This design was run with modified .lib files in place of the original ASAP7 PDK's. Gate delays, capacitances and power were changed (see the excerpt below), so these are not the results of the original ASAP7. The PDK's .lef, .gds and wire RC files are unchanged.

`config.mk`:
```
export PLATFORM = asap7
export DESIGN_NAME = mul_div_unit_flat
export DESIGN_NICKNAME = d
export VERILOG_FILES = /design/src/rtl/mul_div_unit_if.sv /design/src/rtl/mul_div_unit.sv /design/src/flat_wrapper.sv
export SDC_FILE = /design/constraint.sdc
export NUM_CORES = 1
export LEC_CHECK = 0
export ABC_AREA = 1
export ABC_CLOCK_PERIOD_IN_PS = 480
export BC_NLDM_LIB_FILES = /design/modified/asap7sc7p5t_AO_RVT_FF_nldm_211120.lib /design/modified/asap7sc7p5t_INVBUF_RVT_FF_nldm_220122.lib /design/modified/asap7sc7p5t_OA_RVT_FF_nldm_211120.lib /design/modified/asap7sc7p5t_SIMPLE_RVT_FF_nldm_211120.lib /design/modified/asap7sc7p5t_SEQ_RVT_FF_nldm_220123.lib
export BUFFER_PORTS_ARGS = -buffer_cell BUFx2_ASAP7_75t_R
export CAP_MARGIN = 20
export CORE_ASPECT_RATIO = 0.9
export CORE_MARGIN = 2
export CORE_UTILIZATION = 30
export CORNER = BC
export CTS_CLUSTER_DIAMETER = 8
export DETAILED_ROUTE_END_ITERATION = 16
export PLACE_DENSITY = 0.54
export SETUP_SLACK_MARGIN = 20.0
export SLEW_MARGIN = 20
export SYNTH_ARGS = -nofsm -noshare
export SYNTH_HDL_FRONTEND = slang
export SYNTH_SLANG_ARGS = --single-unit
```
`constraint.sdc`:
```
# times in ps, capacitances in fF
create_clock -name clk_mdu_i -period 480 [get_ports clk_mdu_i]
set_input_delay 96 -clock clk_mdu_i [delete_from_list [all_inputs] [get_ports clk_mdu_i]]
set_output_delay 96 -clock clk_mdu_i [all_outputs]
set_load 10 [all_outputs]
```
`src/rtl/mul_div_unit_if.sv`:
```
// Request/result bundle for the iterative multiply/divide unit.
// The flush_mdu_i member exists only when MDU_FLUSH_EN is defined.
interface mul_div_unit_if #(
  parameter int WIDTH = 32
);
  logic             start_mdu_i;
  logic [1:0]       op_mdu_i;
  logic [WIDTH-1:0] opr_a_mdu_i;
  logic [WIDTH-1:0] opr_b_mdu_i;
`ifdef MDU_FLUSH_EN
  logic             flush_mdu_i;
`endif
  logic             ready_mdu_o;
  logic             done_mdu_o;
  logic             dz_mdu_o;
  logic [WIDTH-1:0] hi_mdu_o;
  logic [WIDTH-1:0] lo_mdu_o;

`ifdef MDU_FLUSH_EN
  modport master (
    output start_mdu_i, op_mdu_i,
    output opr_a_mdu_i, opr_b_mdu_i,
    output flush_mdu_i,
    input  ready_mdu_o, done_mdu_o,
    input  dz_mdu_o, hi_mdu_o, lo_mdu_o
  );
  modport slave (
    input  start_mdu_i, op_mdu_i,
    input  opr_a_mdu_i, opr_b_mdu_i,
    input  flush_mdu_i,
    output ready_mdu_o, done_mdu_o,
    output dz_mdu_o, hi_mdu_o, lo_mdu_o
  );
`else
  modport master (
    output start_mdu_i, op_mdu_i,
    output opr_a_mdu_i, opr_b_mdu_i,
    input  ready_mdu_o, done_mdu_o,
    input  dz_mdu_o, hi_mdu_o, lo_mdu_o
  );
  modport slave (
    input  start_mdu_i, op_mdu_i,
    input  opr_a_mdu_i, opr_b_mdu_i,
    output ready_mdu_o, done_mdu_o,
    output dz_mdu_o, hi_mdu_o, lo_mdu_o
  );
`endif
endinterface

```
`src/rtl/mul_div_unit.sv`:
```
// Iterative MULT/MULTU/DIV/DIVU unit with HI/LO, one bit per cycle.
// Optional abort input enabled by defining MDU_FLUSH_EN.
module mul_div_unit #(
  parameter  int WIDTH = 32,
  localparam int CNT_W = $clog2(WIDTH) + 1
) (
  input logic            clk_mdu_i,
  input logic            rst_n_mdu_i,
  mul_div_unit_if.slave  bus
);

  typedef enum logic [1:0] {
    S_IDLE,
    S_MUL,
    S_DIV,
    S_FIX
  } state_t;

  state_t           state_q, state_d;
  logic [1:0]       op_q;
  logic             neg_q;
  logic             neg_r_q;
  logic [CNT_W-1:0] cnt_q;
  logic [WIDTH:0]   acc_q;
  logic [WIDTH-1:0] quot_q;
  logic [WIDTH-1:0] b_q;
  logic [WIDTH-1:0] a_q;
  logic [WIDTH-1:0] hi_q;
  logic [WIDTH-1:0] lo_q;
  logic             dz_q;

  logic             flush;
  logic             accept;
  logic             fix_act;
  logic             a_neg, b_neg;
  logic [WIDTH-1:0] a_mag, b_mag;

`ifdef MDU_FLUSH_EN
  assign flush = bus.flush_mdu_i;
`else
  assign flush = 1'b0;
`endif

  assign accept  = bus.start_mdu_i && (state_q == S_IDLE);
  assign fix_act = (state_q == S_FIX) && !flush;

  assign a_neg = !bus.op_mdu_i[0] && bus.opr_a_mdu_i[WIDTH-1];
  assign b_neg = !bus.op_mdu_i[0] && bus.opr_b_mdu_i[WIDTH-1];
  assign a_mag = a_neg ? -bus.opr_a_mdu_i : bus.opr_a_mdu_i;
  assign b_mag = b_neg ? -bus.opr_b_mdu_i : bus.opr_b_mdu_i;

  logic [WIDTH:0]   mul_sum;
  logic [WIDTH:0]   rem_s;
  logic [WIDTH:0]   trial;
  logic             ge;
  logic [WIDTH:0]   acc_n;
  logic [WIDTH-1:0] quot_n;

  always_comb begin
    mul_sum = acc_q + (quot_q[0] ? {1'b0, b_q} : '0);
    rem_s   = {acc_q[WIDTH-1:0], quot_q[WIDTH-1]};
    trial   = rem_s - {1'b0, b_q};
    ge      = rem_s >= {1'b0, b_q};
    acc_n   = acc_q;
    quot_n  = quot_q;
    if (state_q == S_MUL) begin
      acc_n  = {1'b0, mul_sum[WIDTH:1]};
      quot_n = {mul_sum[0], quot_q[WIDTH-1:1]};
    end else if (state_q == S_DIV) begin
      acc_n  = ge ? trial : rem_s;
      quot_n = {quot_q[WIDTH-2:0], ge};
    end
  end

  logic [2*WIDTH-1:0] prod, prod_f;
  logic [WIDTH-1:0]   q_f, r_f;
  logic [WIDTH-1:0]   fix_hi, fix_lo;
  logic               fix_dz;

  always_comb begin
    prod   = {acc_q[WIDTH-1:0], quot_q};
    prod_f = neg_q ? -prod : prod;
    q_f    = neg_q ? -quot_q : quot_q;
    r_f    = neg_r_q ? -acc_q[WIDTH-1:0]
                     : acc_q[WIDTH-1:0];
    fix_dz = op_q[1] && (b_q == '0);
    fix_hi = prod_f[2*WIDTH-1:WIDTH];
    fix_lo = prod_f[WIDTH-1:0];
    if (fix_dz) begin
      // Divide by zero reports the raw dividend.
      fix_hi = a_q;
      fix_lo = '1;
    end else if (op_q[1]) begin
      fix_hi = r_f;
      fix_lo = q_f;
    end
  end

  always_comb begin
    state_d = state_q;
    unique case (state_q)
      S_IDLE: begin
        if (bus.start_mdu_i)
          state_d = bus.op_mdu_i[1] ? S_DIV : S_MUL;
      end
      S_MUL, S_DIV: begin
        if (cnt_q == CNT_W'(1))
          state_d = S_FIX;
      end
      S_FIX: state_d = S_IDLE;
      default: state_d = S_IDLE;
    endcase
    if (flush && (state_q != S_IDLE))
      state_d = S_IDLE;
  end

  always_ff @(posedge clk_mdu_i or negedge rst_n_mdu_i) begin
    if (!rst_n_mdu_i) begin
      state_q <= S_IDLE;
      op_q    <= '0;
      neg_q   <= 1'b0;
      neg_r_q <= 1'b0;
      cnt_q   <= '0;
      acc_q   <= '0;
      quot_q  <= '0;
      b_q     <= '0;
      a_q     <= '0;
      hi_q    <= '0;
      lo_q    <= '0;
      dz_q    <= 1'b0;
    end else begin
      state_q <= state_d;
      if (accept) begin
        op_q    <= bus.op_mdu_i;
        neg_q   <= a_neg ^ b_neg;
        neg_r_q <= a_neg;
        cnt_q   <= CNT_W'(WIDTH);
        acc_q   <= '0;
        quot_q  <= a_mag;
        b_q     <= b_mag;
        a_q     <= bus.opr_a_mdu_i;
        dz_q    <= 1'b0;
      end else if ((state_q == S_MUL) ||
                   (state_q == S_DIV)) begin
        acc_q  <= acc_n;
        quot_q <= quot_n;
        cnt_q  <= cnt_q - CNT_W'(1);
      end
      if (fix_act) begin
        hi_q <= fix_hi;
        lo_q <= fix_lo;
        dz_q <= fix_dz;
      end
    end
  end

  // Results are visible in the same cycle as the done pulse.
  assign bus.ready_mdu_o = (state_q == S_IDLE);
  assign bus.done_mdu_o  = fix_act;
  assign bus.hi_mdu_o    = fix_act ? fix_hi : hi_q;
  assign bus.lo_mdu_o    = fix_act ? fix_lo : lo_q;
  assign bus.dz_mdu_o    = fix_act ? fix_dz : dz_q;

endmodule

```
`src/flat_wrapper.sv`:
```
// flat-port wrapper written by rule: the top's interface ports become plain ports
module mul_div_unit_flat 
#(
  parameter  int WIDTH = 32,
  localparam int CNT_W = $clog2(WIDTH) + 1
)
  (clk_mdu_i, rst_n_mdu_i, bus_start_mdu_i, bus_op_mdu_i, bus_opr_a_mdu_i, bus_opr_b_mdu_i, bus_ready_mdu_o, bus_done_mdu_o, bus_dz_mdu_o, bus_hi_mdu_o, bus_lo_mdu_o);
  mul_div_unit_if #(.WIDTH(WIDTH)) bus_i ();
  input logic clk_mdu_i;
  input logic rst_n_mdu_i;
  input wire logic [$bits(bus_i.start_mdu_i)-1:0] bus_start_mdu_i;
  input wire logic [$bits(bus_i.op_mdu_i)-1:0] bus_op_mdu_i;
  input wire logic [$bits(bus_i.opr_a_mdu_i)-1:0] bus_opr_a_mdu_i;
  input wire logic [$bits(bus_i.opr_b_mdu_i)-1:0] bus_opr_b_mdu_i;
  output wire logic [$bits(bus_i.ready_mdu_o)-1:0] bus_ready_mdu_o;
  output wire logic [$bits(bus_i.done_mdu_o)-1:0] bus_done_mdu_o;
  output wire logic [$bits(bus_i.dz_mdu_o)-1:0] bus_dz_mdu_o;
  output wire logic [$bits(bus_i.hi_mdu_o)-1:0] bus_hi_mdu_o;
  output wire logic [$bits(bus_i.lo_mdu_o)-1:0] bus_lo_mdu_o;
  assign bus_i.start_mdu_i = bus_start_mdu_i;
  assign bus_i.op_mdu_i = bus_op_mdu_i;
  assign bus_i.opr_a_mdu_i = bus_opr_a_mdu_i;
  assign bus_i.opr_b_mdu_i = bus_opr_b_mdu_i;
  assign bus_ready_mdu_o = bus_i.ready_mdu_o;
  assign bus_done_mdu_o = bus_i.done_mdu_o;
  assign bus_dz_mdu_o = bus_i.dz_mdu_o;
  assign bus_hi_mdu_o = bus_i.hi_mdu_o;
  assign bus_lo_mdu_o = bus_i.lo_mdu_o;
  mul_div_unit #(.WIDTH(WIDTH)) u_core (.clk_mdu_i(clk_mdu_i), .rst_n_mdu_i(rst_n_mdu_i), .bus(bus_i));
endmodule
```
`asap7_excerpts/config.mk`:
```
# From asap7/config.mk (excerpt)
# The design's config.mk overrides what is set with ?=.
export DONT_USE_CELLS          = *x1p*_ASAP7* *xp*_ASAP7*
export DONT_USE_CELLS          += SDF* ICG*
export MIN_ROUTING_LAYER       ?= M2
export MIN_CLK_ROUTING_LAYER   ?= M4
export MAX_ROUTING_LAYER       ?= M7
```
`asap7_excerpts/tech.lef`:
```
# From asap7/lef/asap7_tech_1x_201209.lef (excerpt)
LAYER M2
  TYPE ROUTING ;
  DIRECTION HORIZONTAL ;
  WIDTH 0.018 ;
  PITCH 0.045 0.036 ;
END M2
LAYER M3
  TYPE ROUTING ;
  DIRECTION VERTICAL ;
  PITCH 0.036 ;
  WIDTH 0.018 ;
END M3
LAYER M4
  TYPE ROUTING ;
  DIRECTION HORIZONTAL ;
  PITCH 0.048 ;
  WIDTH 0.024 ;
END M4
LAYER M5
  TYPE ROUTING ;
  DIRECTION VERTICAL ;
  PITCH 0.048 ;
  WIDTH 0.024 ;
END M5
LAYER M6
  TYPE ROUTING ;
  DIRECTION HORIZONTAL ;
  PITCH 0.064 ;
  WIDTH 0.032 ;
END M6
LAYER M7
  TYPE ROUTING ;
  DIRECTION VERTICAL ;
  PITCH 0.064 ;
  WIDTH 0.032 ;
  TYPE ROUTING ;
  DIRECTION VERTICAL ;
END M7
# From asap7/lef/asap7sc7p5t_28_R_1x_220121a.lef (excerpt)
SITE asap7sc7p5t
  CLASS CORE ;
  SIZE 0.054 BY 0.270 ;
END asap7sc7p5t
```
`asap7_excerpts/setRC.tcl`:
```
# From asap7/setRC.tcl (excerpt)
# kohm/um and fF/um, for estimates until the routed wires are extracted.
set_layer_rc -layer M2 -resistance 4.62311E-02 -capacitance 1.84542E-01
set_layer_rc -layer M3 -resistance 3.63251E-02 -capacitance 1.53955E-01
set_layer_rc -layer M4 -resistance 2.03083E-02 -capacitance 1.89434E-01
set_layer_rc -layer M5 -resistance 1.93005E-02 -capacitance 1.71593E-01
set_layer_rc -layer M6 -resistance 1.18619E-02 -capacitance 1.76146E-01
set_layer_rc -layer M7 -resistance 1.25311E-02 -capacitance 1.47030E-01
set_wire_rc -signal -resistance 3.23151E-02 -capacitance 1.73323E-01
set_wire_rc -clock -resistance 5.13971E-02 -capacitance 1.44549E-01
```
`asap7_excerpts/modified/cells.lib`:
```
/* modified .lib (not the original values) */
/* Excerpt of the modified library that the flow read. It holds, for a selection of cell families,
   the type with the most instances after synthesis of run 1. Some cells of the worst setup path
   after layout of run 1 are included. Delay tables are given for some arcs of that path, cut to the
   rows and columns near its slews and loads. Where several tables fit an arc's edges, the slowest
   sets its delay; tables that set no delay on this path are left out. Further tables are examples,
   with their first few index points only. All files have the units and conditions of the first.
   Other cells, attributes and tables are omitted. */
/* /design/modified/asap7sc7p5t_AO_RVT_FF_nldm_211120.lib (modified) */
library (asap7sc7p5t_AO_RVT_FF_nldm_211120) {
  delay_model : table_lookup;
  capacitive_load_unit (1,ff);
  leakage_power_unit : "1pW";
  time_unit : "1ps";
  voltage_unit : "1V";
  nom_voltage : 0.77;
  lu_table_template (delay_template_7x7_x1) {
    variable_1 : input_net_transition;
    variable_2 : total_output_net_capacitance;
  }
  cell (AO21x1_ASAP7_75t_R) {
    area : 0.08748;
    leakage_power () {
      value : 119.742;
    }
    pin (Y) {
      direction : output;
      function : "(A1 * A2) + (B)";
      max_capacitance : 46.08;
      timing () {
        related_pin : "A1";
        timing_sense : positive_unate;
        timing_type : combinational;
        cell_rise (delay_template_7x7_x1) {
          index_1 ("5, 10");
          index_2 ("0.72, 1.44");
          values ( \
            "14.6435, 17.345", \
            "15.6862, 18.392" \
          );
        }
      }
    }
    pin (A1) {
      direction : input;
      capacitance : 0.675809;
      rise_capacitance : 0.675809;
      fall_capacitance : 0.666641;
    }
    pin (A2) {
      direction : input;
      capacitance : 0.691249;
      rise_capacitance : 0.691249;
      fall_capacitance : 0.691061;
    }
    pin (B) {
      direction : input;
      capacitance : 0.691565;
      rise_capacitance : 0.683232;
      fall_capacitance : 0.691565;
    }
  }
}
/* /design/modified/asap7sc7p5t_INVBUF_RVT_FF_nldm_220122.lib (modified) */
library (asap7sc7p5t_INVBUF_RVT_FF_nldm_211120) {
  lu_table_template (delay_template_7x7_x1) {
    variable_1 : input_net_transition;
    variable_2 : total_output_net_capacitance;
  }
  cell (BUFx2_ASAP7_75t_R) {
    area : 0.0729;
    leakage_power () {
      value : 137.426;
    }
    pin (Y) {
      direction : output;
      function : "A";
      max_capacitance : 92.16;
    }
    pin (A) {
      direction : input;
      capacitance : 0.438552;
      rise_capacitance : 0.438552;
      fall_capacitance : 0.438297;
    }
  }
  cell (BUFx6f_ASAP7_75t_R) {
    area : 0.1458;
    pin (Y) {
      direction : output;
      function : "A";
      max_capacitance : 184.32;
      timing () {
        related_pin : "A";
        timing_sense : positive_unate;
        timing_type : combinational;
        cell_rise (delay_template_7x7_x1) {
          index_1 ("10, 20, 40");
          index_2 ("2.88, 5.76, 11.52, 23.04");
          values ( \
            "25.5104, 28.8906, 34.7146, 45.5006", \
            "30.5808, 34.0002, 39.8494, 50.7008", \
            "37.5272, 41.0424, 47.0382, 57.8858" \
          );
        }
      }
    }
    pin (A) {
      direction : input;
      capacitance : 1.0132;
      rise_capacitance : 1.0132;
      fall_capacitance : 1.01051;
    }
  }
  cell (INVx1_ASAP7_75t_R) {
    area : 0.04374;
    leakage_power () {
      value : 41.0964;
    }
    pin (Y) {
      direction : output;
      function : "!A";
      max_capacitance : 46.08;
      timing () {
        related_pin : "A";
        timing_sense : negative_unate;
        timing_type : combinational;
        cell_fall (delay_template_7x7_x1) {
          index_1 ("20, 40");
          index_2 ("0.72, 1.44");
          values ( \
            "8.92968, 12.1922", \
            "11.2212, 15.62" \
          );
        }
      }
    }
    pin (A) {
      direction : input;
      capacitance : 0.615344;
      rise_capacitance : 0.61531;
      fall_capacitance : 0.615344;
    }
  }
}
/* /design/modified/asap7sc7p5t_OA_RVT_FF_nldm_211120.lib (modified) */
library (asap7sc7p5t_OA_RVT_FF_nldm_211120) {
  lu_table_template (delay_template_7x7_x1) {
    variable_1 : input_net_transition;
    variable_2 : total_output_net_capacitance;
  }
  power_lut_template (power_template_7x7_x1) {
    variable_1 : input_transition_time;
    variable_2 : total_output_net_capacitance;
  }
  cell (OAI21x1_ASAP7_75t_R) {
    area : 0.11664;
    leakage_power () {
      value : 75.0912;
    }
    pin (Y) {
      direction : output;
      function : "(!A1 * !A2) + (!B)";
      max_capacitance : 46.08;
      internal_power () {
        related_pin : "B";
        when : "(!A1 * A2)";
        rise_power (power_template_7x7_x1) {
          index_1 ("5, 10");
          index_2 ("0.72, 1.44");
          values ( \
            "0.421431, 0.42958", \
            "0.411668, 0.416585" \
          );
        }
      }
    }
    pin (A1) {
      direction : input;
      capacitance : 1.26399;
      rise_capacitance : 1.26399;
      fall_capacitance : 1.24942;
    }
    pin (A2) {
      direction : input;
      capacitance : 1.1005;
      rise_capacitance : 1.09916;
      fall_capacitance : 1.1005;
    }
    pin (B) {
      direction : input;
      capacitance : 1.40647;
      rise_capacitance : 1.40584;
      fall_capacitance : 1.40647;
    }
  }
  cell (OAI22x1_ASAP7_75t_R) {
    area : 0.1458;
    pin (Y) {
      direction : output;
      function : "(!A1 * !A2) + (!B1 * !B2)";
      max_capacitance : 46.08;
      timing () {
        related_pin : "A2";
        timing_sense : negative_unate;
        timing_type : combinational;
        when : "(!A1 * B1 * !B2)";
        cell_fall (delay_template_7x7_x1) {
          index_1 ("40, 80");
          index_2 ("2.88, 5.76, 11.52");
          values ( \
            "25.8405, 35.3078, 50.762", \
            "32.5958, 45.1429, 64.854" \
          );
        }
      }
    }
    pin (A1) {
      direction : input;
      capacitance : 1.22159;
      rise_capacitance : 1.20492;
      fall_capacitance : 1.22159;
    }
    pin (A2) {
      direction : input;
      capacitance : 1.36189;
      rise_capacitance : 1.36189;
      fall_capacitance : 1.36091;
    }
    pin (B1) {
      direction : input;
      capacitance : 1.12648;
      rise_capacitance : 1.12507;
      fall_capacitance : 1.12648;
    }
    pin (B2) {
      direction : input;
      capacitance : 1.27425;
      rise_capacitance : 1.27425;
      fall_capacitance : 1.25747;
    }
  }
}
/* /design/modified/asap7sc7p5t_SIMPLE_RVT_FF_nldm_211120.lib (modified) */
library (asap7sc7p5t_SIMPLE_RVT_FF_nldm_250407) {
  lu_table_template (delay_template_7x7) {
    variable_1 : input_net_transition;
    variable_2 : total_output_net_capacitance;
  }
  power_lut_template (power_template_7x7) {
    variable_1 : input_transition_time;
    variable_2 : total_output_net_capacitance;
  }
  cell (AND2x2_ASAP7_75t_R) {
    area : 0.08748;
    cell_leakage_power : 84.9922;
    leakage_power () {
      value : 84.9922;
    }
    pin (Y) {
      direction : output;
      function : "(A * B)";
      max_capacitance : 92.16;
      timing () {
        related_pin : "A";
        timing_sense : positive_unate;
        timing_type : combinational;
        cell_fall (delay_template_7x7) {
          index_1 ("40, 80");
          index_2 ("1.44, 2.88");
          values ( \
            "40.3814, 44.1761", \
            "52.3894, 56.5009" \
          );
        }
      }
    }
    pin (A) {
      direction : input;
      capacitance : 0.520285;
      rise_capacitance : 0.520285;
      fall_capacitance : 0.509897;
    }
    pin (B) {
      direction : input;
      capacitance : 0.53085;
      rise_capacitance : 0.530048;
      fall_capacitance : 0.53085;
    }
  }
  cell (MAJx2_ASAP7_75t_R) {
    area : 0.13122;
    cell_leakage_power : 144.297;
    leakage_power () {
      value : 144.297;
    }
    pin (Y) {
      direction : output;
      function : "(A * B) + (A * C) + (B * C)";
      max_capacitance : 92.16;
      timing () {
        related_pin : "A";
        timing_sense : positive_unate;
        timing_type : combinational;
        cell_rise (delay_template_7x7) {
          index_1 ("5, 10");
          index_2 ("1.44, 2.88, 5.76");
          values ( \
            "22.7743, 26.2978, 32.3254", \
            "24.7536, 28.2717, 34.2846" \
          );
        }
      }
    }
    pin (A) {
      direction : input;
      capacitance : 0.528071;
      rise_capacitance : 0.528071;
      fall_capacitance : 0.527826;
    }
    pin (B) {
      direction : input;
      capacitance : 1.00056;
      rise_capacitance : 0.99172;
      fall_capacitance : 1.00056;
    }
    pin (C) {
      direction : input;
      capacitance : 0.861648;
      rise_capacitance : 0.859608;
      fall_capacitance : 0.861648;
    }
  }
  cell (NAND2x1_ASAP7_75t_R) {
    area : 0.08748;
    cell_leakage_power : 113.185;
    leakage_power () {
      value : 113.185;
    }
    pin (Y) {
      direction : output;
      function : "(!A) + (!B)";
      max_capacitance : 46.08;
      timing () {
        related_pin : "A";
        timing_sense : negative_unate;
        timing_type : combinational;
        cell_rise (delay_template_7x7) {
          index_1 ("20, 40");
          index_2 ("1.44, 2.88");
          values ( \
            "18.6574, 23.8303", \
            "24.8572, 31.5972" \
          );
        }
      }
      internal_power () {
        related_pin : "B";
        rise_power (power_template_7x7) {
          index_1 ("5, 10, 20");
          index_2 ("0.72, 1.44");
          values ( \
            "0.160575, 0.17556", \
            "0.146454, 0.159455", \
            "0.141462, 0.14924" \
          );
        }
      }
    }
    pin (A) {
      direction : input;
      capacitance : 0.830815;
      rise_capacitance : 0.830815;
      fall_capacitance : 0.804889;
    }
    pin (B) {
      direction : input;
      capacitance : 0.832023;
      rise_capacitance : 0.830784;
      fall_capacitance : 0.832023;
    }
  }
  cell (NOR2x1_ASAP7_75t_R) {
    area : 0.08748;
    cell_leakage_power : 41.7443;
    leakage_power () {
      value : 41.7443;
    }
    pin (Y) {
      direction : output;
      function : "(!A * !B)";
      max_capacitance : 46.08;
      timing () {
        related_pin : "A";
        timing_sense : negative_unate;
        timing_type : combinational;
        cell_fall (delay_template_7x7) {
          index_1 ("20, 40");
          index_2 ("0.72, 1.44, 2.88");
          values ( \
            "14.7528, 17.8823, 23.1309", \
            "18.9904, 23.1087, 29.9298" \
          );
        }
      }
    }
    pin (A) {
      direction : input;
      capacitance : 1.20928;
      rise_capacitance : 1.16855;
      fall_capacitance : 1.20928;
    }
    pin (B) {
      direction : input;
      capacitance : 1.22565;
      rise_capacitance : 1.22565;
      fall_capacitance : 1.22348;
    }
  }
  cell (OR4x1_ASAP7_75t_R) {
    area : 0.10206;
    cell_leakage_power : 57.3637;
    leakage_power () {
      value : 57.3637;
    }
    pin (Y) {
      direction : output;
      function : "(A) + (B) + (C) + (D)";
      max_capacitance : 46.08;
      timing () {
        related_pin : "A";
        timing_sense : positive_unate;
        timing_type : combinational;
        cell_rise (delay_template_7x7) {
          index_1 ("5, 10");
          index_2 ("0.72, 1.44, 2.88");
          values ( \
            "18.9299, 22.8384, 30.1685", \
            "21.6347, 25.5479, 32.8994" \
          );
        }
      }
    }
    pin (A) {
      direction : input;
      capacitance : 0.56496;
      rise_capacitance : 0.56496;
      fall_capacitance : 0.563627;
    }
    pin (B) {
      direction : input;
      capacitance : 0.527735;
      rise_capacitance : 0.517844;
      fall_capacitance : 0.527735;
    }
    pin (C) {
      direction : input;
      capacitance : 0.526607;
      rise_capacitance : 0.515713;
      fall_capacitance : 0.526607;
    }
    pin (D) {
      direction : input;
      capacitance : 0.542181;
      rise_capacitance : 0.530336;
      fall_capacitance : 0.542181;
    }
  }
  cell (TIEHIx1_ASAP7_75t_R) {
    area : 0.04374;
    cell_leakage_power : 1.37511;
    leakage_power () {
      value : 1.37511;
    }
    pin (H) {
      direction : output;
      function : "1";
    }
  }
  cell (XOR2x2_ASAP7_75t_R) {
    area : 0.16038;
    cell_leakage_power : 211.345;
    leakage_power () {
      value : 211.345;
    }
    pin (Y) {
      direction : output;
      function : "(A * !B) + (!A * B)";
      max_capacitance : 92.16;
      timing () {
        related_pin : "A";
        timing_sense : non_unate;
        timing_type : combinational;
        cell_rise (delay_template_7x7) {
          index_1 ("5, 10");
          index_2 ("1.44, 2.88");
          values ( \
            "44.1253, 49.0637", \
            "46.9282, 51.8745" \
          );
        }
      }
    }
    pin (A) {
      direction : input;
      capacitance : 0.846452;
      rise_capacitance : 0.780911;
      fall_capacitance : 0.846452;
    }
    pin (B) {
      direction : input;
      capacitance : 0.919479;
      rise_capacitance : 0.919479;
      fall_capacitance : 0.91392;
    }
  }
}
/* /design/modified/asap7sc7p5t_SEQ_RVT_FF_nldm_220123.lib (modified) */
library (asap7sc7p5t_SEQ_RVT_FF_nldm_220123) {
  lu_table_template (delay_template_7x7) {
    variable_1 : input_net_transition;
    variable_2 : total_output_net_capacitance;
  }
  power_lut_template (passive_power_template_7x1) {
    variable_1 : input_transition_time;
  }
  cell (DFFASRHQNx1_ASAP7_75t_R) {
    area : 0.37908;
    leakage_power () {
      value : 211.645;
    }
    pin (QN) {
      direction : output;
      function : "IQN";
      max_capacitance : 46.08;
      timing () {
        related_pin : "CLK";
        timing_sense : non_unate;
        timing_type : rising_edge;
        cell_fall (delay_template_7x7) {
          index_1 ("10, 20");
          index_2 ("1.44, 2.88");
          values ( \
            "58.3493, 67.1294", \
            "62.2357, 71.0277" \
          );
        }
      }
    }
    pin (CLK) {
      direction : input;
      capacitance : 0.452837;
      rise_capacitance : 0.452837;
      fall_capacitance : 0.452662;
      internal_power () {
        when : "(!D * !RESETN * !SETN * !QN)";
        rise_power (passive_power_template_7x1) {
          index_1 ("5, 10, 20");
          values ( \
            "0.170595, 0.168127, 0.165736" \
          );
        }
      }
    }
    pin (D) {
      direction : input;
      capacitance : 0.561086;
      rise_capacitance : 0.561086;
      fall_capacitance : 0.55846;
    }
    pin (RESETN) {
      direction : input;
      capacitance : 0.722618;
      rise_capacitance : 0.722618;
      fall_capacitance : 0.720273;
    }
    pin (SETN) {
      direction : input;
      capacitance : 1.04801;
      rise_capacitance : 1.0459;
      fall_capacitance : 1.04801;
    }
    ff (IQN,IQNN) {
      clear : "!SETN";
      clocked_on : "CLK";
      next_state : "!D";
      preset : "!RESETN";
    }
  }
}
```
The following results are with the modified .lib, not the original.
Word-level counts from Yosys, hierarchy flattened

Index checks and enable logic that the tools add are counted.

$add $sub $neg: 8
Magnitude comparators: 1
Equal/unequal tests: 6
Mux-type cells: 30
Bitwise gates (word level): 1
Reduce and logical (&&, ||, !) cells: 14

Operators by type and width:

| operator                                                               | count |
|---|---|
| 32-bit 2-to-1 mux                                                      | 15 |
| 33-bit 2-to-1 mux                                                      | 5 |
| 32-bit negator                                                         | 4 |
| 64-bit 2-to-1 mux                                                      | 1 |
| 64-bit negator                                                         | 1 |
| 33-bit adder                                                           | 1 |
| 33-bit by 32-bit greater-or-equal comparator with 1-bit output         | 1 |
| 33-bit by 32-bit subtractor with 33-bit output                         | 1 |
| 32-bit logical NOT                                                     | 1 |
| 6-bit 2-to-1 mux                                                       | 2 |
| 6-bit by 1-bit equality test with 1-bit output (second input constant) | 1 |
| 2-bit 2-to-1 mux                                                       | 3 |
| 2-bit case mux with 3 select lines                                     | 1 |
| 6-bit by 1-bit subtractor with 6-bit output (second input constant)    | 1 |
| 2-bit equality test (second input constant)                            | 2 |
| 1-bit logical AND                                                      | 4 |
| 2-bit AND reduction                                                    | 2 |
| 2-bit nonzero test                                                     | 2 |
| 1-bit 2-to-1 mux                                                       | 3 |
| 3-bit nonzero test                                                     | 1 |
| 2-bit by 1-bit equality test with 1-bit output (second input constant) | 1 |
| 2-bit logical NOT                                                      | 1 |
| 2-bit by 1-bit != test with 1-bit output (second input constant)       | 1 |
| 2-bit != test (second input constant)                                  | 1 |
| 4 further kinds                                                        | 4 |

Register bits after elaboration: 206
Output and inout port bits: 67

Depth between registers and ports, before layout

Gate-level depths: netlist of run 1.

Word-level depth: 6
Mapped depth: 18

Least setup slack after synthesis of run 1

No wires, ideal clock.

Kind: register to output
Start: register u_core.op_q[1]
End: output bus_hi_mdu_o[11]
Arrival: 400.3 ps
Slack: -16.3 ps
Stages on the path, launching flop included: 11
Path buffers: 2
Cell sequence: DFFASRHQNx1 -> BUFx2 -> INVx1 -> AND4x1 -> NAND3x1 -> INVx1 -> NAND3x1 -> NOR2x1 -> BUFx3 -> AOI22x1 -> OAI21x1

Cells in the longest elaborated chain, start to end: 3
Elaborated cells on any way between the ends: 4
Classes of those cells: mux: 3; reduce/logical: 1

RTL lines:

| element                                                       | line                                   | RTL |
|---|---|---|
| start, declared                                               | mul_div_unit.sv:20                     | `logic [1:0] op_q;` |
| start signal, assigned                                        | mul_div_unit.sv:134                    | `op_q <= bus.op_mdu_i;` |
| 32-bit 2-to-1 mux / 1-bit logical AND (equally long branches) | mul_div_unit.sv:93, mul_div_unit.sv:86 |  |
| 32-bit 2-to-1 mux (*)                                         | mul_div_unit.sv:89                     | `if (fix_dz) begin` |
| 32-bit 2-to-1 mux (*)                                         | mul_div_unit.sv:160                    | `assign bus.hi_mdu_o = fix_act ? fix_hi : hi_q;` |
| end, declared                                                 | flat_wrapper.sv:18                     | `output wire logic [$bits(bus_i.hi_mdu_o)-1:0] bus_hi_mdu_o;` |

Mark *: on every way between the ends. The rest lies on a longest branch, timed or not.

Worst setup path after layout of run 1

Start: register u_core.quot_q[26]
End: output bus_hi_mdu_o[26]

Cells in the longest elaborated chain, start to end: 5

RTL lines:

| element                | line                | RTL |
|---|---|---|
| start, declared        | mul_div_unit.sv:25  | `logic [WIDTH-1:0] quot_q;` |
| start signal, assigned | mul_div_unit.sv:139 | `quot_q <= a_mag;` |
| start signal, assigned | mul_div_unit.sv:146 | `quot_q <= quot_n;` |
| 64-bit negator         | mul_div_unit.sv:82  | `prod_f = neg_q ? -prod : prod;` |
| 64-bit 2-to-1 mux      | mul_div_unit.sv:82  |  |
| 32-bit 2-to-1 mux      | mul_div_unit.sv:93  | `end else if (op_q[1]) begin` |
| 32-bit 2-to-1 mux      | mul_div_unit.sv:89  |  |
| 32-bit 2-to-1 mux      | mul_div_unit.sv:160 |  |

Every way passes these cells.

Cells and area after synthesis of run 1, for the excerpt's cell types

Cells by type:

| cell type                     | count | area (µm²) |
|---|---|---|
| NAND2x1                       | 463   | 40.503 |
| INVx1                         | 380   | 16.621 |
| AO21x1                        | 288   | 25.194 |
| NOR2x1                        | 273   | 23.882 |
| OAI21x1                       | 231   | 26.944 |
| DFFASRHQNx1                   | 205   | 77.711 |
| BUFx2                         | 107   | 7.800 |
| AND2x2                        | 51    | 4.461 |
| XOR2x2                        | 45    | 7.217 |
| BUFx6f                        | 30    | 4.374 |
| MAJx2                         | 24    | 3.149 |
| OR4x1                         | 13    | 1.327 |
| OAI22x1                       | 5     | 0.729 |
| TIEHIx1                       | 1     | 0.044 |
| types not in the excerpt (33) | 698   | 87.451 |
| total                         | 2814  | 327.408 |

Worst setup path after layout of run 1, arc by arc

Extracted parasitics: loads include the wires, and delays are computed at the effective capacitance, not at the whole load.

Kind: register to output
Clock arrival at the launching flip-flop: 144.0 ps

Arc by arc:

| cell type   | pins      | transitions  | input wire delay (ps) | input transition (ps) | fanout | output load (fF) | cell delay (ps) |
|---|---|---|---|---|---|---|---|
| DFFASRHQNx1 | CLK -> QN | rise -> fall | 0.0                   | 19.9                  | 3      | 2.71             | 69.8 |
| NAND2x1     | A -> Y    | fall -> rise | 0.4                   | 36.6                  | 2      | 1.58             | 24.4 |
| INVx1       | A -> Y    | rise -> fall | 0.2                   | 26.6                  | 2      | 1.38             | 13.0 |
| AND3x1      | A -> Y    | fall -> fall | 0.1                   | 15.8                  | 2      | 1.52             | 24.8 |
| NAND2x1     | B -> Y    | fall -> rise | 0.1                   | 17.6                  | 1      | 1.88             | 16.9 |
| NOR2x1      | A -> Y    | rise -> fall | 0.3                   | 23.0                  | 1      | 2.19             | 21.5 |
| NAND3x2     | B -> Y    | fall -> rise | 0.2                   | 24.9                  | 5      | 8.36             | 31.8 |
| OAI21x1     | A1 -> Y   | rise -> fall | 2.1                   | 49.5                  | 2      | 2.19             | 18.3 |
| NAND3x1     | C -> Y    | fall -> rise | 0.1                   | 24.6                  | 2      | 2.40             | 28.1 |
| OAI22x1     | A2 -> Y   | rise -> fall | 0.1                   | 40.5                  | 2      | 4.55             | 30.6 |
| AND2x2      | A -> Y    | fall -> fall | 2.3                   | 43.2                  | 1      | 1.22             | 40.7 |
| OAI21x1     | A2 -> Y   | fall -> rise | 0.1                   | 14.8                  | 2      | 1.78             | 16.2 |
| BUFx6f      | A -> Y    | rise -> rise | 0.1                   | 25.6                  | 1      | 11.40            | 38.7 |

Arrival: 530.8 ps
Data required time: 384.0 ps
Slack: -146.8 ps

The following results are with the modified .lib, not the original.
==> key figures, run 1 <==
Place
  • IO Port Bufs: 135
  • Hpwl dp: 8360 um
  • RD Place Congestion: approximately 0.62
  • Dpl ws: -11.0 ps

CTS
  • CTS tree: done
  • H-tree depth: 1
  • Total CTS buffers: 25
  • CTS clk-pin slew, worst paths: 20 ps
  • CTS max path bufs: 3
  • CTS root buf: BUFx8
  • Clk sink count: 205
  • Later-pin clock latency in the skew report: 147 ps

Floorplan
  • Die Y: approximately 35 um
  • Die footprint: 1370 sq um
  • Die X: 38.8 um
  • Core area: 1080 sq um
  • Initial core utilization: 0.304
  • I/O pins: about 140
  • Cell Rows: 115

Route
  • First-pass DRT Iterations: 4
  • M2 Wirelength: 4240 um
  • M4 WL: between 1000 and 1500 um
  • Final wirelength: 10400 um
  • Vias per cell: 7.27
  • Via count: 28100
  • DRC: 0
  • M3 wire length: approximately 4700 um
  • DR iter-0 viols: 484
  • DRT antenna net count: 0
  • WL per Instance: 2.69 um

STA
  • # setup viols final: 94
  • Setup ws final: -147 ps
  • Final Hold Viols: 0
  • Fmax: about 1600 MHz
  • Slew margin rel.: 0.475
  • Final worst path period share: 1.31
  • Final min period: between 600 and 700 ps
  • Clk_skew: 12.7 ps
  • Hold slack: 7.83 ps
  • RSZ-0062 raised after global routing: yes
  • Slew @ Worst Pin: between 150 and 200 ps
  • Setup TNS: -8614 ps
  • Slew Viols, Final: 0

Layout
  • Core Util, Final: 0.391
  • Final nets: 3628
  • Antenna Cells: 0
  • Synthesis-to-layout area growth: 28.7%
  • Most common cell after layout, fill and taps aside: NAND2x1
  • Most frequent cells in the layout: 417 x NAND2x1, 374 x BUFx3, 353 x INVx1
  • FILL cells: 5492
  • Ratio of cells with drive above 1 in the final layout: 0.336

Power
  • Leakage: 354 nW
  • Peak VDD IR: 7280 uV
  • PD cells: 21500 nW/um^2

Global route
  • Largest net degree at the start of global routing: 60
  • Global route overflow: 0
  • Gr usage total: 0.0866
  • Global-route wire length before repair: 14800 um
  • Vias in the first global route: 23900

Flow run
  • Max_cap viols: 0

Worst setup path
  • Required time of the worst setup path: ~380 ps
  • CP Class: reg2out
  • CP cell instances: NAND2x1 > INVx1 > AND3x1 > NAND2x1 > NOR2x1 > NAND3x2 > OAI21x1 > NAND3x1 > OAI22x1 > AND2x2 > OAI21x1 > BUFx6f
  • Crit path DAT: 531 ps
  • Critical-path maximum fanout: 5
  • Worst path top cell family by delay: simple AND/OR/NAND/NOR gates
  • Nature of the critical path startpoint: flop
  • Critical path's largest stage delay: approximately 70 ps
  • Slowest cell on crit path: DFFASRHQNx1
  • CP endpoint kind: output port
  • WP buf/inv: 2

Min path
  • HP Class: in2reg

Synthesis
  • Seq/Total Area, Yosys: 0.237
  • Yosys cell types: 47
  • Avg Synthesized Cell Area: 0.116 sq um
  • Ys flop type: DFFASRHQNx1
  • Ys Warns: 1
  • Cell count after synthesis: 2814
  • Yosys reg bits: about 200
  • Synthesized area: 327 sq um
  • Ys async rst share: 1.00

Status
  • Violated checks: setup timing
  • Status: complete, but fails checks
==> through the flow <==
stage / cell area (sq um) / cells / power (mW)
6_report: 421 / 3862 / 9.06
5_1_grt: 421 / 3862 / 9.41
4_1_cts: 409 / 3810 / 8.71
3_5_place_dp: 373 / 3627 / 7.43
3_3_place_gp: 373 / 3627 / 7.41
2_1_floorplan: 338 / 3018 / 6.13
==> power by group <==
part	leakage [nW]	switching, mW	internal (mW)	total (mW)
Combinational	313	4.87	2.69	7.56
Clock	14.6	0.332	0.356	0.688
Sequential	26.5	0.246	0.567	0.814
Total	354	5.45	3.61	9.06
==> cells in the mapped netlist (all sizes together), types with 2 or more instances <==
library cell / count / area (sq um)
AOI21: 159 / 18.5
AND2: 53 / 4.75
OA21: 88 / 8.98
OAI21: 231 / 26.9
NAND3: 101 / 17.1
NAND2: 512 / 47.6
AOI22: 60 / 8.75
OAI22: 5 / 0.729
AO221: 6 / 0.875
OR4: 13 / 1.33
OR5: 9 / 1.05
AND4: 25 / 2.55
DFFASRHQN: 205 / 77.7
NOR3: 5 / 0.802
AOI211: 6 / 1.05
INV: 423 / 19.6
XNOR2: 16 / 2.62
OA211: 7 / 0.816
AND3: 47 / 4.11
AO22: 6 / 0.787
AND5: 6 / 0.700
MAJ: 24 / 3.15
NOR2: 289 / 26.2
BUF: 167 / 16.1
OR2: 7 / 0.612
AO32: 6 / 0.700
FA: 2 / 0.408
XOR2: 45 / 7.22
AO21: 288 / 25.2
==> worst min-delay path, stage by stage <==
cell,delay [ps]
BUFx2,31
NOR3x1,19
OA21x2,23
==> per-layer routing <==
layer | vias up | track usage | share of wire
M1 | 10400 | - | -
M7 | - | 0 | 0
M3 | 1698 | 0.162 | 0.45
M2 | 15800 | 0.221 | 0.41
M5 | 2 | 0.0106 | 0.018
M6 | 0 | 0 | 0
M4 | 163 | 0.0294 | 0.12
==> final cells by class <==
cell class              count  area, sq um  share of cell area
tie cells                 205         8.97              0.0213
well taps                 288         8.40              0.0199
clock inverters            18         4.34              0.0103
repair buffers            676         72.8               0.173
inverters                 423         20.3              0.0482
flip-flops and latches    205         77.7               0.184
multi-input cells        2018          221               0.524
clock buffers              26         7.68              0.0182
repair inverters            3        0.321            0.000761
==> what timing repair did <==
item | CTS | global route
setup buffers | 87 | 55
hold buffers | 48 | 0
resized for setup | 347 | 146
gates cloned | 9 | 6
endpoints found under the setup margin | 117 | 135
endpoints found under the hold margin | 89 | 0
pin swaps | 96 | 121
==> final timing paths <==
check	from	end	slack [ps]	cells after the start
min in group asynchronous	rst_n_mdu_i	u_core.quot_q[22]	21	3
min reg2reg	u_core.lo_q[3]	u_core.lo_q[3]	54	1
max	u_core.quot_q[26]	bus_hi_mdu_o[26]	-147	12
min	bus_opr_a_mdu_i[19]	u_core.quot_q[19]	8	3
max in group asynchronous	rst_n_mdu_i	u_core.b_q[3]	333	4
max reg2reg	u_core.quot_q[0]	u_core.acc_q[27]	-28	18
==> registers in the layout (all words and copies together), names as in the netlist, 2 cells and up <==
name,flops
u_core.lo_q,32
u_core.quot_q,32
u_core.cnt_q,6
u_core.b_q,32
u_core.acc_q,33
u_core.hi_q,32
u_core.a_q,32
u_core.state_q,2
==> kinds of logic (layout without fill, tap and decap cells) <==
kind of cell    count (synthesis)  in the layout  synth area share
buf+inv                       590           1146             0.109
xor+xnor                       61             61            0.0301
fa+ha+maj                      26             26            0.0109
simple gates                 1068           1068             0.327
compound gates                863            863             0.286
other cells                     1            205          0.000134
flops                         205            205             0.237
(Power assumes the default switching activity.)
==> inputs of run 2 (changes only) <==
PLACE_DENSITY = 0.49   (was 0.54)
SKIP_LAST_GASP = 1   (was default)
The following results are with the modified .lib, not the original.
==> key figures, run 2 (same netlist as run 1, synthesis figures left out) <==
CTS
  • CTS tree: done
  • H-tree depth: 1 (unchanged)
  • Later-pin clock latency in the skew report: 152 ps (+5 ps)
  • CTS root buf: BUFx8
  • CTS clk-pin slew, worst paths: 24 ps (+5 ps)
  • Clk sink count: 205 (unchanged)
  • CTS max path bufs: 3 (unchanged)
  • Total CTS buffers: 25 (unchanged)

STA
  • Slew margin rel.: 0.276 (-0.200)
  • Clk_skew: 15.4 ps (+2.66 ps)
  • Slew @ Worst Pin: 232 ps (+63.9 ps)
  • RSZ-0062 raised after global routing: yes
  • Hold slack: 8.28 ps (+0.441 ps)
  • Setup ws final: -154 ps (-7.22 ps)
  • Final Hold Viols: 0 (unchanged)
  • Final min period: 634 ps (+7.22 ps)
  • Final worst path period share: 1.32 (+0.0150)
  • Fmax: 1580 MHz (-1.1%)
  • # setup viols final: 99 (+5.3%)
  • Slew Viols, Final: 0 (unchanged)

Layout
  • FILL cells: 5659 (+3.0%)
  • Ratio of cells with drive above 1 in the final layout: 0.344 (+0.00777)
  • Most flops, register: u_core.acc_q
  • Max reg flops: 33 (unchanged)
  • Most frequent cells in the layout: 416 x NAND2x1, 395 x BUFx3, 359 x INVx1
  • Most common cell after layout, fill and taps aside: NAND2x1
  • Antenna Cells: 0 (unchanged)
  • Core Util, Final: 0.396 (+0.00468)
  • Register Area: 77.7 sq um (unchanged)
  • Final nets: 3682 (+1.5%)
  • Synthesis-to-layout area growth: 30.3%
  • Area taken by multi-input logic gates: 221 sq um (-0.12%)

Min path
  • HP Class: in2reg
  • HP Start: bus_opr_b_mdu_i[7]

Floorplan
  • Initial core utilization: 0.304 (unchanged)
  • Cell Rows: 115 (unchanged)
  • Die Y: 35.3 um (unchanged)
  • I/O pins: 136 (unchanged)
  • Die footprint: 1370 sq um (unchanged)
  • Die X: 38.8 um (unchanged)
  • Core area: 1080 sq um (unchanged)

Global route
  • Gr usage total: 0.0901 (+0.00348)
  • Layer with the highest usage: M2
  • Global-route wire length before repair: 15200 um (+2.8%)
  • Vias in the first global route: 23700 (-0.70%)
  • Global route overflow: 0 (unchanged)
  • Grt M3 use: 0.164 (+0.00230)
  • Largest net degree at the start of global routing: 61 (+1.7%)
  • GR Util M2: 0.234 (+0.0129)
  • GR Util M4: 0.0313 (+0.00190)

Worst setup path
  • CP Class: reg2out
  • CP endpoint kind: output port
  • FF-to-FF Start: u_core.acc_q[11]
  • Crit. Startpoint: u_core.quot_q[6]
  • FF-to-FF path depth: 18 (unchanged)
  • Crit path DAT: 538 ps (+7 ps)
  • Reg2reg end: u_core.acc_q[3]
  • Critical-path maximum fanout: 4 (-1)
  • Crit path to: bus_hi_mdu_o[1]
  • Flop2flop setup slack: -33 ps (-5 ps)
  • Nature of the critical path startpoint: flop
  • Required time of the worst setup path: 384 ps (about the same)

Status
  • Violated checks: setup timing
  • Status: complete, but fails checks

Route
  • First-pass DRT Iterations: 4 (unchanged)
  • DRC: 0 (unchanged)
  • WL per Instance: 2.77 um (+2.9%)
  • DR iter-0 viols: 402 (-17%)
  • Final wirelength: 10800 um (+4.4%)
  • DRT antenna net count: 0 (unchanged)
  • Vias per cell: 7.21 (-0.81%)
  • Via count: 28300 (+0.63%)

Place
  • Dpl ws: -17.9 ps (-6.88 ps)
  • Hpwl dp: 8730 um (+4.5%)
  • IO Port Bufs: 135 (unchanged)
  • RD Place Congestion: 0.606 (-2.7%)

Power
  • Tot Pwr: 9.22 mW (+1.7%)
  • Leakage: 365 nW (+2.9%)
  • Peak VDD IR: 6500 uV (-11%)
  • PD cells: 21600 nW/um^2 (+0.50%)

Flow run
  • Max_cap viols: 0 (unchanged)
## run 2: worst min path at each step
stage	end	slack (ps)	depth (start not counted)
2_1_floorplan	u_core.a_q[6]	53	1
3_3_place_gp	u_core.hi_q[19]	51	1
3_5_place_dp	u_core.hi_q[19]	52	1
4_1_cts	u_core.b_q[7]	0.1	3
5_1_grt	u_core.b_q[7]	0.4	3
6_report	u_core.b_q[7]	8	3
## run 2: critical path, cell delays in order (launching register included)
cell and delay, ps:
DFFASRHQNx1 74, NAND2x1 24, NOR2x1 22, NAND3x2 30
INVx2 8, AND3x1 22, NAND2x1 16, OAI21x1 23
BUFx6f 46, NAND2x1 18, NAND3x1 13, NAND3x1 21
AO21x2 26, BUFx12f 35
## run 2: layout make-up
class                           count  area share
Sequential cell                   205       0.182
Clock buffer                       28      0.0185
Timing Repair inverter              2    0.000444
Clock inverter                     18     0.00786
Inverter                          423      0.0473
Multi-Input combinational cell   2018       0.517
Tie cell                          205      0.0210
Tap cell                          288      0.0197
Timing Repair Buffer              731       0.185
## run 2: what timing repair did
item | CTS | global route
setup buffers | 55 | 74
pin swaps | 73 | 95
hold endpoints to repair | 97 | 0
resized for setup | 328 | 156
gates cloned | 8 | 8
hold buffers | 63 | 0
setup endpoints to repair | 99 | 122
## run 2: stage by stage
stage          setup TNS (ps)  instance area [sq um]  std cells
3_3_place_gp             -110                    378       3670
5_1_grt                -11390                    426       3918
2_1_floorplan               0                    338       3018
6_report                -9309                    426       3918
4_1_cts                 -9857                    411       3842
3_5_place_dp             -143                    378       3670
## run 2: per-layer routing
metal,wire [um],vias to the layer above
M1,-,10500
M2,4600,16100
M3,4790,1555
M4,1240,159
M5,215,2
M6,1,0
M7,0,-
## run 2: power by group
part           switching [mW]  internal [mW]
Combinational            4.91           2.80
Sequential              0.252          0.568
Clock                   0.323          0.362
Total                    5.49           3.73
==> inputs of run 3 (changes only) <==
ABC_CLOCK_PERIOD_IN_PS = 645   (was 480)
clock period = 645 ps   (was 480 ps; I/O delays follow)
The following results are with the modified .lib, not the original.
==> key figures, run 3 (same netlist as run 1, synthesis figures left out) <==
Status
  • Status: complete, but fails checks
  • Violated checks: setup timing

Worst setup path
  • Required time of the worst setup path: 516 ps (+132 ps)
  • Critical-path maximum fanout: 5 (+1)
  • Crit. Startpoint: u_core.quot_q[5]
  • CP endpoint kind: output port
  • FF-to-FF Start: u_core.b_q[29]
  • Crit path DAT: 549 ps (+11 ps)
  • CP Class: reg2out
  • Nature of the critical path startpoint: flop

Route
  • First-pass DRT Iterations: 4 (unchanged)
  • DRC: 0 (unchanged)
  • Via count: 27100 (-4.1%)
  • Final wirelength: 10600 um (-2.6%)
  • WL per Instance: 2.93 um (+5.9%)
  • DR iter-0 viols: 509 (+27%)
  • Vias per cell: 7.52 (+4.2%)
  • DRT antenna net count: 0 (unchanged)

Floorplan
  • Die Y: 35.3 um (unchanged)
  • Cell Rows: 115 (unchanged)
  • Die X: 38.8 um (unchanged)
  • Die footprint: 1370 sq um (unchanged)
  • I/O pins: 136 (unchanged)
  • Initial core utilization: 0.304 (unchanged)
  • Core area: 1080 sq um (unchanged)

Layout
  • Most common cell after layout, fill and taps aside: NAND2x1
  • Ratio of cells with drive above 1 in the final layout: 0.265 (-0.0788)
  • Antenna Cells: 0 (unchanged)
  • Max reg flops: 33 (unchanged)
  • Core Util, Final: 0.361 (-0.0342)
  • Synthesis-to-layout area growth: 19.0%
  • Final nets: 3368 (-8.5%)
  • Most flops, register: u_core.acc_q
  • Most frequent cells in the layout: 445 x NAND2x1, 359 x INVx1, 282 x AO21x1

Global route
  • Gr usage total: 0.0884 (-0.00173)
  • Global route overflow: 0 (unchanged)
  • Vias in the first global route: 22600 (-4.7%)
  • Largest net degree at the start of global routing: 65 (+6.6%)
  • Global-route wire length before repair: 14900 um (-2.0%)

CTS
  • CTS max path bufs: 3 (unchanged)
  • H-tree depth: 1 (unchanged)
  • CTS tree: done
  • Later-pin clock latency in the skew report: 154 ps (+2 ps)
  • Total CTS buffers: 26 (+4.0%)
  • Clk sink count: 205 (unchanged)
  • CTS root buf: BUFx8
  • CTS clk-pin slew, worst paths: 24 ps (about the same)

Place
  • IO Port Bufs: 135 (unchanged)
  • Dpl ws: 55.3 ps (+73.2 ps)
  • Hpwl dp: 8220 um (-5.9%)
  • RD Place Congestion: 0.604 (-0.31%)

STA
  • Final worst path period share: 1.05
  • Final Hold Viols: 0 (unchanged)
  • Slew @ Worst Pin: 267 ps (+35.7 ps)
  • # setup viols final: 54 (-45%)
  • Setup ws final: -33.1 ps (+121 ps)
  • RSZ-0062 raised after global routing: yes
  • Slew margin rel.: 0.164 (-0.111)
  • Setup TNS: -825 ps (+8484 ps)
  • Slew Viols, Final: 0 (unchanged)
  • Fmax: roughly 1500 MHz
  • Final min period: 678 ps
  • Clk_skew: 14.4 ps (-1.04 ps)

Min path
  • HP Class: in2reg
  • HP Start: bus_opr_b_mdu_i[29]

Power
  • PD cells: 16100 nW/um^2 (-26%)
  • Peak VDD IR: 5990 uV (-7.9%)
  • Tot Pwr: 6.26 mW (-32%)
  • Leakage: 307 nW (-16%)

Flow run
  • Max_cap viols: 0 (unchanged)
## run 3: cell count changes in the layout (fill, tap and decap cells not counted), moves of 9 or more
cell,previous run,this run
BUFx3,395,222
NAND2x2,96,67
NOR2x1,243,267
BUFx6f,151,95
BUFx2,130,75
NOR2x2,46,22
NAND2x1,416,445
BUFx12f,45,20
BUFx4f,10,1
## run 3: through the flow
step / cells / hold WS, ps / area [sq um]
6_report: 3605 / 10.9 / 390
3_5_place_dp: 3341 / 51.2 / 346
5_1_grt: 3605 / 1.55 / 390
3_3_place_gp: 3341 / 51.9 / 346
4_1_cts: 3568 / 0.104 / 385
2_1_floorplan: 3018 / 52.6 / 336
## run 3: layout make-up
class                           instances  area, sq um
Fill cell                            5498          688
Multi-Input combinational cell       2018          216
Sequential cell                       205         77.7
Timing Repair Buffer                  416         44.5
Inverter                              423         20.1
Tie cell                              205         8.97
Tap cell                              288         8.40
Clock buffer                           26         7.90
Clock inverter                         22         5.28
Timing Repair inverter                  2        0.292
## run 3: final timing paths
check | to | slack (ps) | cells past startpoint
setup / recovery | bus_hi_mdu_o[17] | -33 | 14
max in group asynchronous | u_core.b_q[13] | 481 | 3
hold / removal | u_core.b_q[29] | 11 | 4
min in group asynchronous | u_core.lo_q[25] | 15 | 2
hold reg to reg | u_core.lo_q[25] | 54 | 1
setup reg to reg | u_core.acc_q[26] | 40 | 19
## run 3: repair_timing
item / 4_1_cts / 5_1_grt
pin swaps: 101 / 65
hold buffers: 4 / 2
gates resized for setup: 304 / 25
endpoints found under the setup margin: 65 / 65
hold endpoints to repair: 29 / 2
gates cloned: 7 / 0
setup buffers: 168 / 36
## run 3: critical path: stages, from the launching register on
cell         delay, ps
DFFASRHQNx1         74
NAND2x1             24
NOR2x1              21
NAND3x1             27
INVx1               11
AND3x1              25
NAND2x1             17
OAI21x1             26
BUFx3               48
AOI21x1             17
INVx1               10
NAND2x1             14
NAND2x1             11
AO21x2              28
BUFx12f             35
## run 3: power breakdown
part           leakage (nW)  switching [mW]  internal, mW
Combinational           265            3.42          1.66
Sequential             26.5           0.212         0.422
Clock                  15.5           0.263         0.281
## run 3: metal layers
layer / vias to the layer above / wire, um / global-route usage
M1: 9878 / - / -
M2: 15600 / 4550 / 0.230
M3: 1523 / 4700 / 0.162
M4: 131 / 1100 / 0.0283
M5: 2 / 202 / 0.0112
M6: 0 / 0 / 0
M7: - / 0 / 0
